**config.mk**
```make
export PLATFORM = ihp-sg13g2
export DESIGN_NAME = fir_coeff_ctrl_flat
export DESIGN_NICKNAME = d
export VERILOG_FILES = /design/src/rtl/fir_coeff_ctrl_if.sv /design/src/rtl/fir_coeff_ctrl.sv /design/src/flat_wrapper.sv
export SDC_FILE = /design/constraint.sdc
export NUM_CORES = 1
export LEC_CHECK = 0
export BUFFER_PORTS_ARGS = -buffer_cell sg13g2_buf_2
export CAP_MARGIN = 10
export CORE_MARGIN = 20
export CORE_UTILIZATION = 45
export CTS_CLUSTER_DIAMETER = 100
export DETAILED_ROUTE_END_ITERATION = 7
export PLACE_DENSITY = 0.72
export SYNTH_ARGS = -nofsm -noshare
export SYNTH_HDL_FRONTEND = slang
export SYNTH_SLANG_ARGS = --single-unit
```
**constraint.sdc**
```tcl
create_clock -name clk -period 3.2 [get_ports clk]
set_input_delay 0 -clock clk [delete_from_list [all_inputs] [get_ports clk]]
set_output_delay 0 -clock clk [all_outputs]
set_load 0.02 [all_outputs]
```
**src/rtl/fir_coeff_ctrl_if.sv**
```systemverilog
// Coefficient-load handshake bundle: a master streams signed tap words, the
// controller answers with ready while it can take another word.
interface fir_coeff_ctrl_if #(
    parameter int TAP_COEFF_WIDTH = 5
);
    logic                              cfg_valid;
    logic signed [TAP_COEFF_WIDTH-1:0] cfg_data;
    logic                              cfg_last;
    logic                              cfg_ready;

    modport master (
        output cfg_valid,
        output cfg_data,
        output cfg_last,
        input  cfg_ready
    );

    modport slave (
        input  cfg_valid,
        input  cfg_data,
        input  cfg_last,
        output cfg_ready
    );
endinterface

```
**src/rtl/fir_coeff_ctrl.sv**
```systemverilog
// FIR coefficient controller: loads a full tap set into a shadow bank, gates the
// filter input while the delay line drains, then swaps the set into the active bank.
module fir_coeff_ctrl #(
    parameter int TAP_COEFF_WIDTH = 5,
    parameter int NUM_TAPS        = 50,
    parameter int DRAIN_CYCLES    = NUM_TAPS
) (
    input  logic                                clk,
    input  logic                                rst,
    fir_coeff_ctrl_if.slave                     cfg,
    output logic [TAP_COEFF_WIDTH*NUM_TAPS-1:0] tap_coeffs,
    output logic                                in_gate,
    output logic                                busy,
    output logic                                done,
    output logic                                err
);

    localparam int IDX_W  = $clog2(NUM_TAPS);
    localparam int DCNT_W = (DRAIN_CYCLES < 2) ? 1 : $clog2(DRAIN_CYCLES);

    localparam logic [IDX_W-1:0]  LAST_IDX   = IDX_W'(NUM_TAPS - 1);
    localparam logic [DCNT_W-1:0] DRAIN_LAST = DCNT_W'(DRAIN_CYCLES - 1);

    localparam logic [1:0] S_IDLE   = 2'd0;
    localparam logic [1:0] S_LOAD   = 2'd1;
    localparam logic [1:0] S_DRAIN  = 2'd2;
    localparam logic [1:0] S_COMMIT = 2'd3;

    logic [1:0]                          r_state;
    logic [IDX_W-1:0]                    r_index;
    logic [DCNT_W-1:0]                   r_drainCnt;
    logic                                r_ready;
    logic                                r_done;
    logic                                r_err;
    logic [TAP_COEFF_WIDTH-1:0]          r_shadow [NUM_TAPS];
    logic [TAP_COEFF_WIDTH*NUM_TAPS-1:0] r_active;

    logic [1:0] w_nextState;
    logic       w_handshake;
    logic       w_abort;

    assign w_handshake = cfg.cfg_valid & r_ready;

    // A set is only well framed when cfg_last lands exactly on the final tap.
    always_comb begin
        w_nextState = r_state;
        w_abort     = 1'b0;
        case (r_state)
            S_IDLE: begin
                if (w_handshake) begin
                    if (cfg.cfg_last) w_abort     = 1'b1;
                    else              w_nextState = S_LOAD;
                end
            end
            S_LOAD: begin
                if (w_handshake) begin
                    if (r_index == LAST_IDX) begin
                        if (cfg.cfg_last) w_nextState = S_DRAIN;
                        else              w_abort     = 1'b1;
                    end else if (cfg.cfg_last) begin
                        w_abort = 1'b1;
                    end
                end
                if (w_abort) w_nextState = S_IDLE;
            end
            S_DRAIN: begin
                if (r_drainCnt == DRAIN_LAST) w_nextState = S_COMMIT;
            end
            S_COMMIT: begin
                w_nextState = S_IDLE;
            end
            default: begin
                w_nextState = S_IDLE;
            end
        endcase
    end

    // Ready is registered from the next state, so it stays low while reset is
    // held and rises on the first edge after release.
    always_ff @(posedge clk or negedge rst) begin
        if (!rst) begin
            r_state    <= S_IDLE;
            r_index    <= '0;
            r_drainCnt <= '0;
            r_ready    <= 1'b0;
            r_done     <= 1'b0;
            r_err      <= 1'b0;
            r_active   <= '0;
            for (int i = 0; i < NUM_TAPS; i++) begin
                r_shadow[i] <= '0;
            end
        end else begin
            r_state <= w_nextState;
            r_ready <= (w_nextState == S_IDLE) || (w_nextState == S_LOAD);
            r_err   <= w_abort;
            r_done  <= (r_state == S_COMMIT);

            if (w_handshake) begin
                r_shadow[r_index] <= cfg.cfg_data;
            end

            if (w_abort || (w_nextState == S_DRAIN)) begin
                r_index <= '0;
            end else if (w_handshake) begin
                r_index <= r_index + IDX_W'(1);
            end

            if ((r_state == S_DRAIN) && (w_nextState == S_DRAIN)) begin
                r_drainCnt <= r_drainCnt + DCNT_W'(1);
            end else begin
                r_drainCnt <= '0;
            end

            if (r_state == S_COMMIT) begin
                for (int i = 0; i < NUM_TAPS; i++) begin
                    r_active[i*TAP_COEFF_WIDTH +: TAP_COEFF_WIDTH] <= r_shadow[i];
                end
            end
        end
    end

    assign cfg.cfg_ready = r_ready;
    assign tap_coeffs    = r_active;
    assign in_gate       = (r_state == S_DRAIN) || (r_state == S_COMMIT);
    assign busy          = (r_state != S_IDLE);
    assign done          = r_done;
    assign err           = r_err;

endmodule

```
**src/flat_wrapper.sv**
```systemverilog
// flat-port wrapper written by rule: the top's interface ports become plain ports
module fir_coeff_ctrl_flat 
#(
    parameter int TAP_COEFF_WIDTH = 5,
    parameter int NUM_TAPS        = 50,
    parameter int DRAIN_CYCLES    = NUM_TAPS
)
  (clk, rst, tap_coeffs, in_gate, busy, done, err, cfg_cfg_valid, cfg_cfg_data, cfg_cfg_last, cfg_cfg_ready);
  fir_coeff_ctrl_if #(.TAP_COEFF_WIDTH(TAP_COEFF_WIDTH)) cfg_i ();
  input  logic clk;
  input  logic rst;
  output logic [TAP_COEFF_WIDTH*NUM_TAPS-1:0] tap_coeffs;
  output logic in_gate;
  output logic busy;
  output logic done;
  output logic err;
  input wire logic [$bits(cfg_i.cfg_valid)-1:0] cfg_cfg_valid;
  input wire logic [$bits(cfg_i.cfg_data)-1:0] cfg_cfg_data;
  input wire logic [$bits(cfg_i.cfg_last)-1:0] cfg_cfg_last;
  output wire logic [$bits(cfg_i.cfg_ready)-1:0] cfg_cfg_ready;
  assign cfg_i.cfg_valid = cfg_cfg_valid;
  assign cfg_i.cfg_data = cfg_cfg_data;
  assign cfg_i.cfg_last = cfg_cfg_last;
  assign cfg_cfg_ready = cfg_i.cfg_ready;
  fir_coeff_ctrl #(.TAP_COEFF_WIDTH(TAP_COEFF_WIDTH), .NUM_TAPS(NUM_TAPS), .DRAIN_CYCLES(DRAIN_CYCLES)) u_core (.clk(clk), .rst(rst), .cfg(cfg_i), .tap_coeffs(tap_coeffs), .in_gate(in_gate), .busy(busy), .done(done), .err(err));
endmodule
```
Word level (Yosys, flattened, before mapping)
Cells that the tools add are included.
{"block": "totals", "in_bits": 9, "word_cells": 100, "reg_bits": 517}
{"block": "classes", "n_reduce_logical": 9, "n_mux": 21, "add_sub_neg": 2, "n_lt_le_gt_ge": 2, "eq_ne": 7, "bitwise": 2}
{"operator": "$bwmux 250", "n": 1}
{"operator": "$demux 5 s6", "n": 1}
{"operator": "$mux 6", "n": 3}
{"operator": "$mux 2", "n": 7}
{"operator": "$add 6x1->6 const B", "n": 2}
{"operator": "$eq 6x6->1 const B", "n": 2}
{"operator": "$pmux 2 s4", "n": 1}
{"operator": "$ge 7x7->1 const B", "n": 1}
{"operator": "$lt 7x1->1 const B", "n": 1}
{"operator": "$not 6->7", "n": 1}
{"operator": "$eq 2x2->1 const B", "n": 3}
{"operator": "$mux 1", "n": 6}
{"operator": "$mux 5", "n": 1}
{"operator": "$eq 2x1->1 const B", "n": 2}
{"operator": "$logic_not 2->1", "n": 2}
{"operator": "$reduce_bool 2->1", "n": 2}
{"operator": "$logic_or 1x1->1", "n": 3}
{"operator": "$logic_and 1x1->1", "n": 2}
{"operator": "$pmux 1 s2", "n": 1}
{"operator": "$and 1x1->1", "n": 1}

Longest topological paths before layout
Gate-level depths: netlist (run 1).
{"block": "logic_depth", "depth_word": 9, "depth_mapped": 7, "ltp_nobuf": 4}

Least setup slack after synthesis (run 1)
No wires, ideal clock.
{"block": "synth_timing", "path_type": "register to register", "from": "register u_core.r_index[3]", "to": "register u_core.r_index[1]", "setup_slack_ns": 2.029, "n_path_buf": 3, "setup_ns": 0.134, "required_ns": 3.066, "stages_incl_launch_ff": 8, "t_arrival_ns": 1.037, "period_less_slack_ns": 1.171, "cell_sequence": "dfrbpq_1 > buf_8 > nand3b_1 > or4_1 > buf_4 > a221oi_1 > buf_4 > a221oi_1"}
{"block": "synth_between", "elab_chain_len": 9, "elab_cells_between_ends": 13}
{"item": "start, declared", "line": "fir_coeff_ctrl.sv:30", "rtl": "logic [IDX_W-1:0] r_index;"}
{"item": "start signal, assigned", "line": "fir_coeff_ctrl.sv:105", "rtl": "r_index <= r_index + IDX_W'(1);"}
{"item": "$eq 6x6->1 *", "line": "fir_coeff_ctrl.sv:57", "rtl": "if (r_index == LAST_IDX) begin"}
{"item": "$mux 1", "line": "fir_coeff_ctrl.sv:57"}
{"item": "$mux 1", "line": "fir_coeff_ctrl.sv:56", "rtl": "if (w_handshake) begin"}
{"item": "$mux 1", "line": "fir_coeff_ctrl.sv:48", "rtl": "case (r_state)"}
{"item": "$mux 2", "line": "fir_coeff_ctrl.sv:64", "rtl": "if (w_abort) w_nextState = S_IDLE;"}
{"item": "$pmux 2 s4", "line": "fir_coeff_ctrl.sv:48"}
{"item": "$eq 2x2->1", "line": "fir_coeff_ctrl.sv:102", "rtl": "if (w_abort || (w_nextState == S_DRAIN)) begin"}
{"item": "$logic_or 1x1->1 *", "line": "fir_coeff_ctrl.sv:102"}
{"item": "$mux 6 or $reduce_bool 2->1 (tied branches)"}
Every way passes the cells marked *; elsewhere a longest branch is shown, timed or not. The select of a mux whose other input is x is not followed.
A chain may end at the register's enable or synchronous reset.

Worst setup path in the final report (run 1)
{"block": "layout_timing", "from": "register u_core.r_state[0]", "to": "register u_core.r_active[213] (netlist: u_core.tap_coeffs[213])"}
{"block": "layout_between", "elab_chain_len": 1}
{"item": "start, declared", "line": "fir_coeff_ctrl.sv:29", "rtl": "logic [1:0] r_state;"}
{"item": "start signal, assigned", "line": "fir_coeff_ctrl.sv:93", "rtl": "r_state <= w_nextState;"}
{"item": "$eq 2x2->1", "line": "fir_coeff_ctrl.sv:114", "rtl": "if (r_state == S_COMMIT) begin"}
{"item": "end signal, assigned by index", "line": "fir_coeff_ctrl.sv:116", "rtl": "r_active[i*TAP_COEFF_WIDTH +: TAP_COEFF_WIDTH] <= r_shadow[i];"}
{"item": "end, declared", "line": "fir_coeff_ctrl.sv:36", "rtl": "logic [TAP_COEFF_WIDTH*NUM_TAPS-1:0] r_active;"}
No other way between the ends.

==> results.toml, run 1 <==
[status]
outcome = "complete, but fails checks"
violations = "fanout limit"

[die]
nWellTaps = 0
num_io_pins = 264
start_util_pct = 45.9
die_height_um = 325
core_area_mm2 = 0.0796
dieWidth_um = 325
rows = 74
dieArea_mm2 = 0.106

[min_path]
hp-class = "input port to async pin"

[synthesis]
yosysWarnings = 1
syn_area_mm2 = 0.0365
synth-seq-area-share_pct = 69.3
synthCells = 1241
syn_area_per_cell_um2 = 29.4
ys_types = 31
yosys-top-cells-area = "dfrbpq_1, mux2_1, nor2_2, buf_1, buf_2"
yosysTopAreaCell = "dfrbpq_1"
yosysTopAreaCellShare_pct = 69.3
synth_seq_cells = 517
syn-num-nets = 1250

[run]
maxCapViolCount = 0

[setup_path]
critical_path.endpoint_type = "flop"
crit_start = "u_core.r_state[0]"
reg2reg_depth = 6
r2r_start = "u_core.r_state[0]"
worst_ep_arrival_time_ns = 1.82
slowest_delay_ns = 0.27
reg2reg_slack_ns = 1.58
cpMostUsedCell = "buf_1"
critPathSlowestCell = "buf_1"
crit_path_end = "u_core.tap_coeffs[213]"
startpoint_type = "flop"
path_max_fanout = 8
path_cells = "nand2_1 -> buf_1 -> buf_1 -> buf_1 -> buf_1 -> mux2_1"
critical_path_class = "flop to flop"
critPathRequiredTime_ns = 3.40
r2r_end = "u_core.tap_coeffs[213]"

[sta]
tightestPinTransition_ns = 0.628
slew_headroom_pct = 75.0
drv_slew = 0
setup_tns_ns = 0
hold_ws_ns = 0.312
max_freq_ghz = 0.618
finalWorstSetupSlack_ns = 1.58
rsz0062_at_grt = "no"
setup_violations = 0
final_hold_viol_count = 0
drv_fanout = 1
clock_skew_ns = 0.00606
fin_crit_ns = 1.62
period_share_pct = 50.6

[grt]
antenna_found_initial = 0
grt_pass1_wl_um = 99900
grt_util_all_layers_pct = 8.24
grt_max_degree = 17
grt_pass1_vias = 12353
overflow = 0

[detailed_routing]
wl_metal3_um = 31800
routed_wl_um = 67400
firstDrtPassIters = 4
wl_metal4_um = 651
detail-route-antenna-nets = 0
via_per_inst = 6.50
avgRoutedWirePerCell_um = 40.0
vias = 10951
drt_iter0_markers = 443
post-route-drc-count = 0
metal2_length_um = 35000

[cells_and_area]
syn_to_final_growth_pct = 20.1
diodes = 0
num-fill-cells = 3772
layout_common_cells = "dfrbpq_1, mux2_1, buf_2"
layout_commonest_cell = "dfrbpq_1"
layout-drive-gt1-share_pct = 24.2
nets = 1679

[pwr]
power_leakage_nw = 2620
power_density_mw_per_mm2 = 366
ir_drop_uv = 3510

[placement]
port_buffers = 263
gp_congestion = 0.560
hpwlAfterDp_um = 50100
place_ws_ns = 1.51

[clock_tree]
post-cts-setup-buffer-count = 0
cts_sinks = 517
path_clk_slew_ns = 0.03
htreeDepth = 4
cts_tree = "built"
cts_buffer_depth = 3
clock_latency_ns = 0.32
cts_buffers = 82
root_buffer = "buf_16"
==> flip-flops by register name (all words and copies together), names as in the netlist <==
name / flops
u_core.done: 1
u_core.r_index: 6
u_core.tap_coeffs: 250
u_core.r_state: 2
u_core.err: 1
u_core.cfg.cfg_ready: 1
u_core.r_drainCnt: 6
u_core.r_shadow: 250
==> report_power, final <==
group          internal (mW)  switching, mW
registers               9.16          0.119
clock network           4.40           1.98
logic                  0.188          0.224
total                   13.7           2.32
==> stage by stage <==
stage / std cells / total power [mW] / util, % / area [um^2]
finish: 1685 / 16.1 / 55.1 / 43900
CTS: 1685 / 16.1 / 55.1 / 43900
global route: 1685 / 16.4 / 55.1 / 43900
floorplan: 1241 / 9.54 / - / 36500
global placement: 1578 / 9.74 / 49.4 / 39400
detailed placement: 1578 / 9.75 / 49.4 / 39400
==> final cells by class <==
class / instances / area [um^2] / area share [%]
multi-input combinational: 625 / 10400 / 23.7
inverter: 9 / 49.0 / 0.112
clock buffer: 97 / 4400 / 10.0
sequential: 517 / 25300 / 57.7
clock inverter: 2 / 12.7 / 0.0289
timing repair buffer: 435 / 3710 / 8.46
==> what timing repair did <==
item / in CTS / in global routing
hold endpoints to repair: 33 / 0
hold buffers: 8 / 0
resized for setup: 0 / 0
==> how the worst min path moves through the flow <==
stage / cells after the start / slack (ns) / to / from
2_1_floorplan: 0 / 0.1 / u_core.cfg.cfg_ready / rst
3_3_place_gp: 1 / 0.25 / done / u_core.done
3_5_place_dp: 1 / 0.25 / done / u_core.done
4_1_cts: 3 / 0.29 / u_core.r_shadow[165] / cfg_cfg_data[0]
5_1_grt: 3 / 0.29 / u_core.r_shadow[163] / cfg_cfg_data[3]
6_report: 2 / 0.31 / u_core.r_shadow[166] / rst
==> critical path, delay by kind of cell (launching register included) <==
kind | cells | cell delay (ns)
mux | 1 | 0.19
buf+inv | 4 | 0.94
simple gates | 1 | 0.15
flops | 1 | 0.22
==> synth_stat cells (all sizes together) <==
master / instances
and3: 1
xor2: 3
nand2: 12
or2: 4
a21o: 1
nor3: 3
a221oi: 7
nand4: 3
mux2: 501
o21ai: 2
inv: 9
nor2: 52
xnor2: 6
nand2b: 8
or3: 1
nand3: 3
nand3b: 3
a21oi: 1
or4: 1
dfrbpq: 517
nor2b: 9
buf: 90
and2: 2
nor4: 1
and4: 1
==> cell families after synthesis <==
family | share of synthesized area (%)
compound gates | 0.387
xor+xnor | 0.357
buf+inv | 2.25
flops | 69.3
mux | 24.9
simple gates | 2.83
==> layer usage <==
| layer | global-route usage [%] | vias to the layer above | share of wire [%] |
|---|---|---|---|
| Metal1 | - | 5644 | - |
| Metal2 | 19.3 | 5224 | 52 |
| Metal3 | 14.1 | 80 | 47 |
| Metal4 | 0.0682 | 3 | 0.97 |
| Metal5 | 0 | - | 0.016 |
Power figures use the tool's default switching activity.
==> inputs of run 2 (changes only) <==
--- a/config.mk
+++ b/config.mk
@@ -11,7 +11,7 @@
 export CORE_UTILIZATION = 45
 export CTS_CLUSTER_DIAMETER = 100
 export DETAILED_ROUTE_END_ITERATION = 7
-export PLACE_DENSITY = 0.72
+export PLACE_DENSITY = 0.75
 export SYNTH_ARGS = -nofsm -noshare
 export SYNTH_HDL_FRONTEND = slang
 export SYNTH_SLANG_ARGS = --single-unit
==> constraint.sdc (replaced) <==
create_clock -name clk -period 1.45 [get_ports clk]
set_input_delay 0 -clock clk [delete_from_list [all_inputs] [get_ports clk]]
set_output_delay 0 -clock clk [all_outputs]
set_load 0.02 [all_outputs]
==> results.toml, run 2 (synthesis gave the netlist of run 1 again) <==
[grt]
grt_pass1_wl_um = 104000
overflow = 0
grt_pass1_vias = 12614
grt_max_degree = 17
grt_util_all_layers_pct = 8.56
antenna_found_initial = 0

[placement]
gp_congestion = 0.564
hpwlAfterDp_um = 52800
dpl_cell_area_mm2 = 0.0400
placed_cells = 1643
port_buffers = 263
place_ws_ns = 0.0914

[die]
start_util_pct = 45.9
nWellTaps = 0
rows = 74
core_area_mm2 = 0.0796
dieArea_mm2 = 0.106
num_io_pins = 264
die_height_um = 325
dieWidth_um = 325

[detailed_routing]
drt_iter0_markers = 364
routed_wl_um = 70200
via_per_inst = 6.43
post-route-drc-count = 0
firstDrtPassIters = 4
detail-route-antenna-nets = 0
vias = 11252
avgRoutedWirePerCell_um = 40.2

[cells_and_area]
final_cells = 1749
finalInstanceArea_mm2 = 0.0445
layout-drive-gt1-share_pct = 26.0
layout_common_cells = "dfrbpq_1, mux2_1, buf_2"
finalCoreUtilization_pct = 55.9
diodes = 0
nets = 1743
layout_commonest_cell = "dfrbpq_1"
syn_to_final_growth_pct = 21.8

[clock_tree]
root_buffer = "buf_16"
path_clk_slew_ns = 0.02
cts_buffer_depth = 3
cts_sinks = 517
clock_latency_ns = 0.32
cts_buffers = 82
cts_tree = "built"
htreeDepth = 4

[setup_path]
startpoint_type = "flop"
worst_ep_arrival_time_ns = 1.52
critical_path_class = "flop to flop"
path_max_fanout = 6
critPathRequiredTime_ns = 1.65
critical_path.endpoint_type = "flop"

[sta]
fin_crit_ns = 1.33
drv_fanout = 1
finalWorstSetupSlack_ns = 0.124
drv_slew = 0
tightestPinTransition_ns = 0.342
clock_skew_ns = 0.00593
hold_ws_ns = 0.0332
setup_tns_ns = 0
period_share_pct = 91.5
max_freq_ghz = 0.754
setup_violations = 0
slew_headroom_pct = 86.4
final_hold_viol_count = 0

[min_path]
hp-class = "input port to flop"

[run]
maxCapViolCount = 0

[status]
violations = "fanout limit"
outcome = "complete, but fails checks"

[pwr]
power_leakage_nw = 2580
ir_drop_uv = 8590
power_density_mw_per_mm2 = 799
finalPower_mw = 35.6
## run 2: cell count changes in the layout (fill, tap and decap cells not counted), sizes merged
cell and delta:
dlygate4sd3 -3, buf +67
## run 2: cell type report
class	count	area (um^2)
Timing Repair Buffer	499	4330
Fill cell	3783	35100
Inverter	9	49.0
Clock buffer	97	4400
Sequential cell	517	25300
Clock inverter	2	12.7
Multi-Input combinational cell	625	10400
## run 2: worst max-delay path, cell delays in order, from the launching register on
cell      delay (ns)
dfrbpq_1        0.23
and3_1          0.22
nand2_1         0.20
buf_4           0.15
nor2_2          0.17
mux2_1          0.22
## run 2: metal layers
metal | wire, um | GRT usage (%) | share of wire [%]
Metal3 | 32200 | 14.3 | 46
Metal2 | 37500 | 20.5 | 53
Metal4 | 519 | 0 | 0.74
Metal5 | 7 | 0 | 0.010
## run 2: final timing paths
| kind | start | to | slack [ns] | cells past startpoint |
|---|---|---|---|---|
| worst max-delay path | u_core.r_index[0] | u_core.r_shadow[153] | 0.12 | 5 |
| worst min-delay path | cfg_cfg_data[4] | u_core.r_shadow[189] | 0.03 | 2 |
| worst max register to register | u_core.r_index[0] | u_core.r_shadow[153] | 0.12 | 5 |
| worst min register to register | u_core.r_shadow[36] | u_core.tap_coeffs[211] | 0.31 | 1 |
| max in group asynchronous | rst | u_core.tap_coeffs[17] | 0.86 | 4 |
| min in group asynchronous | rst | u_core.tap_coeffs[91] | 0.09 | 2 |
## run 2: what timing repair did
item / 4_1_cts / 5_1_grt
resized for setup: 0 / 1
setup buffers: 0 / 2
hold buffers: 5 / 0
setup endpoints to repair: 0 / 2
hold endpoints to repair: 10 / 0
## run 2: report_power, final
group          internal (mW)  switching [mW]
registers               20.2           0.280
logic                  0.451           0.515
clock network           9.70            4.39
total                   30.4            5.18
